[config.mk]
export PLATFORM = asap7
export DESIGN_NAME = skip_sched
export DESIGN_NICKNAME = d
export VERILOG_FILES = /design/src/rtl/skip_pkg.sv /design/src/rtl/skip_masktab.sv /design/src/rtl/skip_sched.sv
export SDC_FILE = /design/constraint.sdc
export NUM_CORES = 1
export LEC_CHECK = 0
export ABC_AREA = 1
export BUFFER_PORTS_ARGS = -buffer_cell BUFx3_ASAP7_75t_R
export CAP_MARGIN = 20
export CELL_PAD_IN_SITES_DETAIL_PLACEMENT = 1
export CELL_PAD_IN_SITES_GLOBAL_PLACEMENT = 1
export CORE_MARGIN = 1.2
export CORE_UTILIZATION = 45
export CORNER = BC
export CTS_BUF_LIST = BUFx8_ASAP7_75t_R
export CTS_CLUSTER_SIZE = 10
export DETAILED_ROUTE_END_ITERATION = 16
export PLACE_DENSITY = 0.77
export REMOVE_ABC_BUFFERS = 1
export SLEW_MARGIN = 20
export SYNTH_ARGS = -nofsm -noshare
export SYNTH_HDL_FRONTEND = slang
export SYNTH_HIERARCHICAL = 1
export SYNTH_MINIMUM_KEEP_SIZE = 0
export SYNTH_SLANG_ARGS = --single-unit
[constraint.sdc]
# times in ps, capacitances in fF
create_clock -name iCLK -period 615 [get_ports iCLK]
set_input_delay 61.5 -clock iCLK [delete_from_list [all_inputs] [get_ports iCLK]]
set_output_delay 61.5 -clock iCLK [all_outputs]
set_load 2 [all_outputs]
[src/rtl/skip_pkg.sv]
// Shared constants, FSM state encoding and table-entry layout for the skip-ring scheduler.
package skip_pkg;

   localparam int LEN_DEF   = 16;
   localparam int DEPTH_DEF = 4;
   localparam int REPW_DEF  = 8;

   typedef enum logic [1:0] {
      ST_IDLE = 2'd0,
      ST_LOAD = 2'd1,
      ST_RUN  = 2'd2
   } state_t;

   // Entry layout at the default widths; modules build the same {mask, rep} shape from their parameters.
   typedef struct packed {
      logic [LEN_DEF-1:0]  mask;
      logic [REPW_DEF-1:0] rep;
   } entry_t;

endpackage

[src/rtl/skip_masktab.sv]
// Mask/revolution table: one write port, one asynchronous read port, cleared by reset.
module skip_masktab
   import skip_pkg::*;
#(
   parameter int LEN   = LEN_DEF,
   parameter int DEPTH = DEPTH_DEF,
   parameter int REPW  = REPW_DEF,
   parameter int AW    = $clog2(DEPTH)
) (
   input  logic            iCLK,
   input  logic            nRST,
   input  logic            WE,
   input  logic [AW-1:0]   WADDR,
   input  logic [LEN-1:0]  WMASK,
   input  logic [REPW-1:0] WREP,
   input  logic [AW-1:0]   RADDR,
   output logic [LEN-1:0]  RMASK,
   output logic [REPW-1:0] RREP
);

   typedef struct packed {
      logic [LEN-1:0]  mask;
      logic [REPW-1:0] rep;
   } tab_entry_t;

   tab_entry_t             tab_reg [DEPTH];
   logic       [DEPTH-1:0] we_vec;

   genvar gi;
   generate
      for (gi = 0; gi < DEPTH; gi++) begin : g_we
         assign we_vec[gi] = WE && (WADDR == AW'(gi));
      end
   endgenerate

   always_ff @(posedge iCLK) begin
      for (int i = 0; i < DEPTH; i++) begin
         if (!nRST)
            tab_reg[i] <= '0;
         else if (we_vec[i])
            tab_reg[i] <= '{mask: WMASK, rep: WREP};
      end
   end

   assign RMASK = tab_reg[RADDR].mask;
   assign RREP  = tab_reg[RADDR].rep;

endmodule

[src/rtl/skip_sched.sv]
// Skip-ring mask sequencer: steps through table entries, holding each mask for its revolution count.
// Optional SKIP_SCHED_LOOP_EN: wrap to entry 0 at end of sequence instead of finishing.
module skip_sched
   import skip_pkg::*;
#(
   parameter int LEN   = LEN_DEF,
   parameter int DEPTH = DEPTH_DEF,
   parameter int REPW  = REPW_DEF
) (
   input  logic                     iCLK,
   input  logic                     nRST,
   input  logic                     START,
   input  logic                     STOP,
   input  logic                     WE,
   input  logic [$clog2(DEPTH)-1:0] WADDR,
   input  logic [LEN-1:0]           WMASK,
   input  logic [REPW-1:0]          WREP,
   input  logic [$clog2(DEPTH):0]   COUNT,
   input  logic                     B0,
   output logic [LEN-1:0]           MASK,
   output logic                     E,
   output logic                     RRST,
   output logic                     BUSY,
   output logic                     DONE,
   output logic [$clog2(DEPTH)-1:0] IDX
);

   localparam int AW = $clog2(DEPTH);
   localparam int CW = AW + 1;

   state_t          state_reg, state_next;
   logic [AW-1:0]   idx_reg, idx_next;
   logic [LEN-1:0]  mask_reg, mask_next;
   logic [REPW-1:0] rep_reg, rep_next;
   logic            b0_prev_reg, b0_prev_next;
   logic            done_reg, done_next;
   logic            adv;
   logic [LEN-1:0]  tab_mask;
   logic [REPW-1:0] tab_rep;
   logic [CW-1:0]   cnt_eff;
   logic            last_entry;
`ifdef SKIP_SCHED_LOOP_EN
   logic            live_reg, live_next;
   logic            adv_live;
`endif

   skip_masktab #(.LEN(LEN), .DEPTH(DEPTH), .REPW(REPW)) u_tab (
      .iCLK  (iCLK),
      .nRST  (nRST),
      .WE    (WE),
      .WADDR (WADDR),
      .WMASK (WMASK),
      .WREP  (WREP),
      .RADDR (idx_reg),
      .RMASK (tab_mask),
      .RREP  (tab_rep)
   );

   assign cnt_eff    = (COUNT > CW'(DEPTH)) ? CW'(DEPTH) : COUNT;
   assign last_entry = (({1'b0, idx_reg} + CW'(1)) >= cnt_eff);

   always_comb begin
      state_next   = state_reg;
      idx_next     = idx_reg;
      mask_next    = mask_reg;
      rep_next     = rep_reg;
      b0_prev_next = b0_prev_reg;
      done_next    = 1'b0;
      adv          = 1'b0;
`ifdef SKIP_SCHED_LOOP_EN
      live_next    = live_reg;
      adv_live     = live_reg;
`endif
      case (state_reg)
         ST_IDLE: begin
            b0_prev_next = 1'b0;
            if (START && !STOP) begin
               if (cnt_eff != '0) begin
                  state_next = ST_LOAD;
                  idx_next   = '0;
`ifdef SKIP_SCHED_LOOP_EN
                  live_next  = 1'b0;
`endif
               end else begin
                  done_next = 1'b1;
               end
            end
         end
         ST_LOAD: begin
            if (STOP) begin
               state_next = ST_IDLE;
            end else begin
               b0_prev_next = 1'b0;
               if (tab_rep != '0) begin
                  mask_next  = tab_mask;
                  rep_next   = tab_rep;
                  state_next = ST_RUN;
`ifdef SKIP_SCHED_LOOP_EN
                  live_next  = 1'b1;
`endif
               end else begin
                  adv = 1'b1;
               end
            end
         end
         ST_RUN: begin
            if (STOP) begin
               state_next = ST_IDLE;
            end else begin
               b0_prev_next = B0;
               if (B0 && !b0_prev_reg) begin
                  rep_next = rep_reg - REPW'(1);
                  if (rep_reg == REPW'(1)) begin
                     adv = 1'b1;
`ifdef SKIP_SCHED_LOOP_EN
                     adv_live = 1'b1;
`endif
                  end
               end
            end
         end
         default: state_next = ST_IDLE;
      endcase

      if (adv) begin
         if (!last_entry) begin
            state_next = ST_LOAD;
            idx_next   = idx_reg + AW'(1);
         end else begin
`ifdef SKIP_SCHED_LOOP_EN
            // A pass where every entry was skipped would spin forever, so finish instead.
            if (adv_live) begin
               state_next = ST_LOAD;
               idx_next   = '0;
               live_next  = 1'b0;
            end else begin
               state_next = ST_IDLE;
               done_next  = 1'b1;
            end
`else
            state_next = ST_IDLE;
            done_next  = 1'b1;
`endif
         end
      end
   end

   always_ff @(posedge iCLK) begin
      if (!nRST) begin
         state_reg   <= ST_IDLE;
         idx_reg     <= '0;
         mask_reg    <= '0;
         rep_reg     <= '0;
         b0_prev_reg <= 1'b0;
         done_reg    <= 1'b0;
`ifdef SKIP_SCHED_LOOP_EN
         live_reg    <= 1'b0;
`endif
      end else begin
         state_reg   <= state_next;
         idx_reg     <= idx_next;
         mask_reg    <= mask_next;
         rep_reg     <= rep_next;
         b0_prev_reg <= b0_prev_next;
         done_reg    <= done_next;
`ifdef SKIP_SCHED_LOOP_EN
         live_reg    <= live_next;
`endif
      end
   end

   assign MASK = mask_reg;
   assign E    = (state_reg == ST_RUN);
   assign RRST = (state_reg != ST_RUN);
   assign BUSY = (state_reg != ST_IDLE);
   assign DONE = done_reg;
   assign IDX  = idx_reg;

endmodule

======== Word-level counts from Yosys, hierarchy flattened ========
Memories as Yosys holds them, arrays and structs flattened. A register that Yosys moved wholly into a read port is not among the register bits.
Index checks and enable logic that the tools add are counted.
storage, ports and cells
  bits in writable memories ............... 96
  output and inout port bits .............. 22
  flip-flop bits (word level) ............. 30
  memories kept ........................... 1
cells by class
  bitwise gates (word level) .............. 5
  mux-type cells .......................... 51
  reductions and logical operators ........ 19
  order comparisons ....................... 2
  equal/unequal tests ..................... 15
  add/sub/neg operators ................... 3
memory list
  name           words  bits a word  read ports  clocked after memory_dff  wr ports  line                text
  u_tab.tab_reg  4      24           1           1                         4         skip_masktab.sv:26  tab_entry_t tab_reg [DEPTH];
operator list
  operator             count
  $mux 24              4
  $mux 8               4
  $mux 1               26
  $mux 2               12
  $pmux 8 s2           1
  $eq 8x1->1 const B   1
  $ne 2x2->1 const B   4
  $reduce_bool 8->1    1
  $sub 8x1->8 const B  1
  $eq 2x2->1 const B   3
  $logic_and 1x1->1    6
  $ne 3x3->1 const B   2
  $pmux 2 s3           1
  $reduce_and 3->1     2
  $reduce_bool 3->1    2
  $reduce_and 5->1     1
  $eq 2x1->1 const B   2
  $logic_not 2->1      2
  $ne 4x4->1 const B   1
  $or 1x1->1           4
  $reduce_and 4->1     1
  $reduce_bool 2->1    2
  $add 2x1->3 const B  1
  $ge 3x3->1           1
  other kinds (9)      10

======== Depth between registers and ports, before layout ========
Gate-level depths: netlist of run 1.
  depth in word-level cells ............... 9
  gate-level depth with buffers ........... 14

======== Modules after synthesis ========
The synthesis of run 1 kept the hierarchy.
modules (own cells, without submodules)
  module        instances  area an instance (sq um)  cells each  sequential area each (sq um)
  skip_masktab  1          90.206                    690         27.994
  skip_sched    1          26.521                    222         8.748

======== Worst setup path after synthesis of run 1 ========
Ideal clock, no wire load.
  kind .................................... flip-flop to flip-flop
  start ................................... register, netlist name IDX[0]
  end ..................................... register rep_reg[5]
  arrival ................................. 277.7 ps
  clock period less this slack ............ 292.8 ps
  setup slack ............................. 322.2 ps
  data required time ...................... 599.9 ps
  stages on the path, launching flop included .. 15
  cell sequence ........................... DFFHQNx1 BUFx2 INVx1 BUFx2 INVx1 BUFx2 AO21x1 OAI22x1 NOR2x1 NAND2x1 OAI21x1 NAND2x2 BUFx6f OAI21x1 AOI21x1
RTL lines
  item                  line               text
  end signal, assigned  skip_sched.sv:163  rep_reg <= rep_next;
  end, declared         skip_sched.sv:34   logic [REPW-1:0] rep_reg, rep_next;

==> results of run 1 <==
==> power groups by stage <==
stage / logic [mW] / registers [mW] / clock network [mW]
after floorplan: 0.0707 / 0.340 / 0
after global placement: 0.104 / 0.341 / 0
after detailed placement: 0.106 / 0.341 / 0
after CTS: 0.107 / 0.331 / 0.298
after global routing: 0.111 / 0.331 / 0.308
final: 0.106 / 0.331 / 0.296
==> path summary, 6_finish.rpt <==
kind	start	slack (ps)	endpoint
worst max-delay path	IDX[0]	226	MASK[10]
worst min-delay path	B0	29	b0_prev_reg
worst max register to register	IDX[0]	226	MASK[10]
worst min register to register	rep_reg[0]	46	rep_reg[0]
==> metal layers <==
metal	vias up	share of wire	track usage
M4	37	0.056	0.0220
M6	0	0	0
M7	-	0	0
M1	2871	-	-
M5	0	0.016	0.0137
M3	214	0.49	0.162
M2	3899	0.43	0.188
==> stage by stage <==
stage / total power, mW / cells / hold slack, ps
final: 0.733 / 1042 / 28.9
after global routing: 0.750 / 1042 / 28.1
after CTS: 0.736 / 1042 / 27.8
after detailed placement: 0.447 / 1010 / 44.9
after global placement: 0.445 / 1008 / 45.5
after floorplan: 0.411 / 826 / 42.4
==> cells in the final DEF, fill, tap and decap left out, drive strengths merged <==
cell type / netlist / final
AND2: 27 / 27
AND3: 3 / 3
AO21: 52 / 52
AOI21: 18 / 18
AOI211: 2 / 2
AOI22: 1 / 1
BUF: 86 / 84
CKINVDC: 0 / 1
DFFHQN: 126 / 126
INV: 141 / 154
NAND2: 172 / 172
NAND3: 172 / 172
NOR2: 44 / 44
NOR3: 6 / 6
OA21: 5 / 5
OA211: 16 / 16
OAI21: 11 / 11
OAI22: 24 / 24
OR3: 2 / 2
OR4: 1 / 1
XOR2: 3 / 3
==> cell usage after synthesis (2+ instances only) <==
cell | n | share of area
OA211x2 | 16 | 0.016
OAI21x1 | 11 | 0.011
BUFx6f | 13 | 0.016
BUFx4 | 2 | 0.0017
NAND2x1 | 170 | 0.13
OAI22x1 | 24 | 0.030
NAND3x2 | 3 | 0.0075
NAND3x1 | 169 | 0.23
NAND2x2 | 2 | 0.0025
BUFx4f | 5 | 0.0050
XOR2x2 | 3 | 0.0041
AOI211x1 | 2 | 0.0030
INVx2 | 2 | 0.0010
NOR2x2 | 3 | 0.0037
NOR2x1 | 41 | 0.031
BUFx2 | 56 | 0.035
BUFx3 | 8 | 0.0060
NOR3x1 | 5 | 0.0069
INVx1 | 136 | 0.051
INVx3 | 3 | 0.0019
DFFHQNx1 | 126 | 0.31
OA21x2 | 5 | 0.0044
AOI21x1 | 18 | 0.018
AO21x1 | 52 | 0.039
AND2x2 | 27 | 0.020
AND3x1 | 3 | 0.0022
OR3x1 | 2 | 0.0015
==> cell type report <==
cell class	instances	area share
multi-input cells	559	0.535
clock buffers	18	0.0256
inverters	141	0.0511
well taps	118	0.0279
flip-flops and latches	126	0.298
repair buffers	66	0.0495
clock inverters	14	0.0127
==> tightest hold or removal path, cell delays in order <==
cell,delay (ps)
BUFx3,11
NAND2x1,9
AOI21x1,7
==> logic make-up after synthesis <==
family | count (synthesis) | synth area share
simple gates | 427 | 0.438
buf+inv | 227 | 0.120
compound gates | 129 | 0.123
flops | 126 | 0.315
xor+xnor | 3 | 0.00412
==> impl_metrics.toml, run 1 <==
[outcome]
status = "completed"

[clock_tree]
clkTransAtPathRegs_ps = 13
htreeDepth = 4
root_buffer = "BUFx8"
cts_buffers = 17
cts_sinks = 126
clock_path_buffers = 2
ctsHoldBuffers = 0
cts_tree = "done"
ctsResizeCount = 0
postCtsSetupBuffers = 0
clk_latency_ps = 48

[layout]
final_util = 0.482
nFillCells = 1663
stdcell_area_um2 = 123
drive_above_1_share = 0.177
fin_nets = 946
multi_input_area_um2 = 65.9
synthToLayoutAreaGrowth_pct = 5.57
regArea_um2 = 36.7
largest_reg_flops = 96
diodes = 0

[power_and_ir_drop]
peakVddDrop_mv = 2.51
comb_power_share = 0.144
powerDensity_nw_per_um2 = 5950
p_sw_frac = 0.308
p_switching_mw = 0.226
seqPwrFrac = 0.451
clkPwrFrac = 0.404
leakage_nw = 78.2
p_int_mw = 0.507

[setup_path]
startpoint_type = "register"
cp.depth = 10
worstPathRequired_ps = 654
crit_type = "register to register"
ff2ff_path_depth = 10
crit_buf_inv = 3
crit_family = "buffers and inverters"
end_kind = "register"
cp_max_fo = 33
worst_path_most_repeated_cell = "NAND2x1"
crit_path_max_incr_delay_ps = 74
crit_chain = "INVx2 > INVx1 > AO21x1 > OAI22x1 > NOR2x1 > NAND2x1 > OAI21x1 > BUFx3 > NAND2x1 > OA211x2"
critPathSlowestCell = "INVx1"
cp_data_arrival_time_ps = 428

[logic_synthesis]
synth_flop_cell = "DFFHQNx1"
netlist_area_um2 = 117
ys_ff_latch = 126
synthArstFlopShare = 0
yosysUniqueCellTypes = 32
synth_cells = 912
avgSynthCellArea_um2 = 0.128
synth_seq_area_share = 0.315
yosys_warnings = 33

[timing]
skew_ps = 3.44
worstMarginPinSlew_ps = 170
clock.fmax_mhz = 2570
hold_violations = 0
period_share = 0.632
setup_viol = 0
fin_ws_ps = 226
min_period_ps = 389
drv_slew = 0
rsz0062_at_grt = "no"
finalSetupTns_ps = 0
slew_headroom = 0.470

[global_routing]
grtUsageTotal = 0.0795
gr-total-overflow = 0
grt_pass1_vias = 7139
grt_pass1_wl_um = 3530
grt_max_degree = 59

[placement]
dp.final_hpwl_um = 1400
port_buffers = 56
gp_congestion = 0.531
post-place-ws_ps = 235
post_dp_cell_area_um2 = 119

[floorplanning]
coreArea_um2 = 255
fp-row-count = 59
die_y_um = 18.5
die-area_um2 = 342
die_x_um = 18.5
initial_utilization = 0.457
io_pins = 57

[detailed_routing]
wl_m3_um = 1080
wl_m4_um = 123
via_per_inst = 6.74
routed_wl_um = 2190
drtIter0Drc = 103
via_count = 7021
drc = 0
m2_length_um = 951
antenna_left = 0
first_pass_iters = 4
wire_per_inst_um = 2.10

[run]
drv_cap = 0

[min_path]
min-delay-path-class = "primary input to register"
hold_depth = 3
Power figures use the tool's default switching activity.
==> inputs of run 2 (changes only) <==
- PLACE_DENSITY: 0.77 -> 0.8
- clock period: 615 -> 330 ps (I/O delays scaled with it)
==> impl_metrics.toml, run 2 (synthesis gave the netlist of run 1 again) <==
[power_and_ir_drop]
leakage_nw = 78.9
power.total_mw = 1.35
comb_power_share = 0.146
p_switching_mw = 0.419
p_sw_frac = 0.310
seqPwrFrac = 0.456
clkPwrFrac = 0.397
p_int_mw = 0.932
peakVddDrop_mv = 3.86
powerDensity_nw_per_um2 = 10900

[layout]
largest_reg_flops = 96
synthToLayoutAreaGrowth_pct = 6.38
drive_above_1_share = 0.184
stdcell_area_um2 = 124
final_util = 0.486
final_cells = 1051
fin_nets = 955
final_common_cell = "NAND2x1"
diodes = 0
layout_common_cells = "170 x NAND2x1, 169 x NAND3x1, 136 x INVx1, 126 x DFFHQNx1, 65 x BUFx3"
nFillCells = 1687

[detailed_routing]
via_count = 7276
first_pass_iters = 4
routed_wl_um = 2230
via_per_inst = 6.92
drc = 0
wire_per_inst_um = 2.12
antenna_left = 0
drtIter0Drc = 142

[setup_path]
end_kind = "register"
crit_type = "register to register"
crit_chain = "INVx1 > INVx1 > AO21x1 > OAI22x1 > NOR2x1 > NAND2x1 > OAI21x1 > BUFx3 > NAND2x1 > OA211x2"
crit_path_max_incr_delay_ps = 52
cp_max_fo = 33
critPathSlowestCell = "DFFHQNx1"
crit_family = "buffers and inverters"
worstPathRequired_ps = 370
crit_buf_inv = 3
cp_data_arrival_time_ps = 343
startpoint_type = "register"

[timing]
setup_viol = 0
skew_ps = 6.18
hold_violations = 0
drv_slew = 0
fin_ws_ps = 26.3
min_period_ps = 304
slew_headroom = 0.496
period_share = 0.920
rsz0062_at_grt = "no"
clock.fmax_mhz = 3290
hold-worst-slack_ps = 1.87
finalSetupTns_ps = 0
worstMarginPinSlew_ps = 161

[placement]
gp_congestion = 0.523
port_buffers = 56
dp_cells = 1014
post-place-ws_ps = 31.9
dp.final_hpwl_um = 1420
post_dp_cell_area_um2 = 119

[global_routing]
grtUsageTotal = 0.0799
grt_max_degree = 74
grt_pass1_wl_um = 3560
grt_pass1_vias = 7326
gr-total-overflow = 0

[min_path]
min-delay-path-class = "primary input to register"

[clock_tree]
cts_buffers = 17
clock_path_buffers = 2
root_buffer = "BUFx8"
cts_sinks = 126
postCtsSetupBuffers = 0
htreeDepth = 4
ctsResizeCount = 0
cts_tree = "done"
clkTransAtPathRegs_ps = 13
clk_latency_ps = 51

[floorplanning]
die_x_um = 18.5
fp-row-count = 59
coreArea_um2 = 255
io_pins = 57
die-area_um2 = 342
die_y_um = 18.5
initial_utilization = 0.457

[outcome]
status = "completed"

[run]
drv_cap = 0
==> run 2: cell count changes in the layout (fill, tap and decap cells not counted), moves of 2 or more <==
cell,delta
BUFx2,+5
BUFx3,+2
BUFx6f,+4
CKINVDCx5p33,+2
INVx3,-2
INVx4,+2
INVx6,-2
==> run 2: worst register-to-register path, stage delays in order (launching register included) <==
cell,delay (ps)
DFFHQNx1,52
INVx1,16
INVx1,43
AO21x1,34
OAI22x1,14
NOR2x1,14
NAND2x1,19
OAI21x1,15
BUFx3,40
NAND2x1,25
OA211x2,21
==> run 2: path summary, 6_finish.rpt <==
path                   start                    to  slack (ps)  cells after the start
setup / recovery      IDX[1]               MASK[7]          26                     10
hold / removal      WMASK[8]  u_tab/tab_reg[0][16]           2                      3
setup reg to reg      IDX[1]               MASK[7]          26                     10
hold reg to reg   rep_reg[0]            rep_reg[0]          44                      1
==> run 2: metal layers <==
metal  vias to the layer above  GRT usage  routed length (um)
M2                        4126      0.187                 973
M5                           0     0.0148                  40
M7                           -          0                   0
M1                        2889          -                   -
M4                          36     0.0211                 116
M6                           0          0                   0
M3                         225      0.164                1100
==> run 2: power groups by stage <==
stage	Clock, mW	Sequential, mW	Combinational [mW]
finish	0.537	0.616	0.198
global route	0.559	0.617	0.207
CTS	0.542	0.617	0.198
detailed placement	0	0.635	0.197
global placement	0	0.635	0.196
floorplan	0	0.633	0.132
==> run 2: repair_timing <==
action / 4_1_cts / 5_1_grt
hold buffers: 0 / 5
hold endpoints to repair: 0 / 8
setup endpoints to repair: 0 / 0
==> run 2: area by class of cell <==
cell class	instances	area, um2	area share
Tap cell	118	3.44	0.0277
Clock inverter	15	2.00	0.0161
Clock buffer	17	2.97	0.0240
Sequential cell	126	36.7	0.296
Timing Repair Buffer	75	6.78	0.0546
Multi-Input combinational cell	559	65.9	0.531
Inverter	141	6.30	0.0507
==> inputs of run 3 (changes only) <==
- CORE_MARGIN: 1.2 -> 1
- PLACE_DENSITY: 0.8 -> 0.77
- clock period: 330 -> 390 ps (I/O delays scaled with it)
==> impl_metrics.toml, run 3 (synthesis gave the netlist of run 1 again) <==
[outcome]
status = "completed"

[layout]
drive_above_1_share = 0.181
nFillCells = 1674
diodes = 0
layout_common_cells = "170 x NAND2x1, 169 x NAND3x1, 135 x INVx1, 126 x DFFHQNx1, 66 x BUFx3"
synthToLayoutAreaGrowth_pct = 5.80
multi_input_area_um2 = 65.9
stdcell_area_um2 = 123
largest_reg_flops = 96
fin_nets = 950
final_cells = 1046
final_util = 0.483
final_common_cell = "NAND2x1"
regArea_um2 = 36.7

[placement]
port_buffers = 56
post-place-ws_ps = 81.4
dp_cells = 1014
dp.final_hpwl_um = 1400
post_dp_cell_area_um2 = 119
gp_congestion = 0.524

[power_and_ir_drop]
powerDensity_nw_per_um2 = 9340
p_switching_mw = 0.354
peakVddDrop_mv = 3.18
comb_power_share = 0.144
p_sw_frac = 0.307
p_int_mw = 0.799
clkPwrFrac = 0.404
leakage_nw = 78.7
seqPwrFrac = 0.452

[global_routing]
use_m4 = 0.0240
grtUsageTotal = 0.0831
grt_use_m2 = 0.197
grt_util_m3 = 0.166
grt_pass1_vias = 7116
busiest_layer = "M2"
grt_max_degree = 74
gr-total-overflow = 0
grt_pass1_wl_um = 3500

[clock_tree]
cts_sinks = 126
postCtsSetupBuffers = 0
cts_tree = "done"
cts_buffers = 17
clk_latency_ps = 49
htreeDepth = 4
ctsResizeCount = 0
clock_path_buffers = 2
ctsHoldBuffers = 0
clkTransAtPathRegs_ps = 15
root_buffer = "BUFx8"

[setup_path]
crit_type = "register to register"
crit_chain = "INVx2 > BUFx6f > NOR2x1 > OAI22x1 > NOR2x1 > NAND2x1 > OAI21x1 > BUFx3 > NAND2x1 > OA211x2"
crit_path_max_incr_delay_ps = 58
end_kind = "register"
critPathSlowestCell = "DFFHQNx1"
startpoint_type = "register"
cp_max_fo = 73
cp_data_arrival_time_ps = 352
worstPathRequired_ps = 429

[detailed_routing]
first_pass_iters = 4
antenna_left = 0
via_per_inst = 6.90
via_count = 7215
drtIter0Drc = 174
wire_per_inst_um = 2.07
routed_wl_um = 2170
drc = 0

[timing]
slew_headroom = 0.466
clock.fmax_mhz = 3200
skew_ps = 3.94
setup_viol = 0
rsz0062_at_grt = "no"
fin_ws_ps = 77.3
period_share = 0.802
worstMarginPinSlew_ps = 171
hold_violations = 0
drv_slew = 0
min_period_ps = 313

[min_path]
min-delay-path-class = "primary input to register"

[run]
drv_cap = 0

[floorplanning]
die_y_um = 18.1
die-area_um2 = 328
fp-row-count = 59
die_x_um = 18.1
coreArea_um2 = 255
initial_utilization = 0.457
io_pins = 57
run 3: cell count changes in the layout (fill, tap and decap cells not counted), moves of 2 or more:
| cell | change |
|---|---|
| INVx6 | +3 |
| INVx3 | +3 |
| CKINVDCx5p33 | -2 |
| BUFx2 | -5 |
| INVx4 | -3 |
run 3: per-layer routing:
metal	wire length [um]	vias up
M7	0	-
M1	-	2879
M4	134	43
M3	1060	248
M5	36	0
M6	0	0
M2	933	4045
run 3: worst paths after layout:
check | start | to | slack [ps] | cells after the start
min | B0 | b0_prev_reg | 6 | 3
max | IDX[0] | MASK[5] | 77 | 10
max reg2reg | IDX[0] | MASK[5] | 77 | 10
min reg2reg | rep_reg[0] | rep_reg[0] | 45 | 1
run 3: power by group through the flow:
stage	sequential [mW]	clock (mW)	combinational (mW)
3_3_place_gp	0.537	0	0.166
6_report	0.522	0.466	0.166
3_5_place_dp	0.537	0	0.167
5_1_grt	0.522	0.486	0.174
4_1_cts	0.522	0.470	0.167
2_1_floorplan	0.536	0	0.111
run 3: critical path, delay by kind of cell, from the launching register on:
kind / cells / cell delay (ps)
AND/OR/NAND/NOR: 4 / 73
flip-flops: 1 / 58
buffers and inverters: 3 / 85
AO/OA/AOI/OAI: 3 / 54
run 3: stage by stage:
stage / total power, mW / TNS [ps] / hold slack, ps
floorplan: 0.647 / -4210 / 37.8
global placement: 0.703 / 0 / 45.0
detailed placement: 0.704 / 0 / 44.9
CTS: 1.16 / 0 / 4.31
global route: 1.18 / 0 / 3.71
finish: 1.15 / 0 / 5.70
run 3: area by class of cell:
| cell class | instances | share of cell area |
|---|---|---|
| Clock buffer | 18 | 0.0255 |
| Multi-Input combinational cell | 559 | 0.534 |
| Clock inverter | 14 | 0.0126 |
| Timing Repair Buffer | 70 | 0.0515 |
| Inverter | 141 | 0.0510 |
| Tap cell | 118 | 0.0279 |
| Sequential cell | 126 | 0.298 |
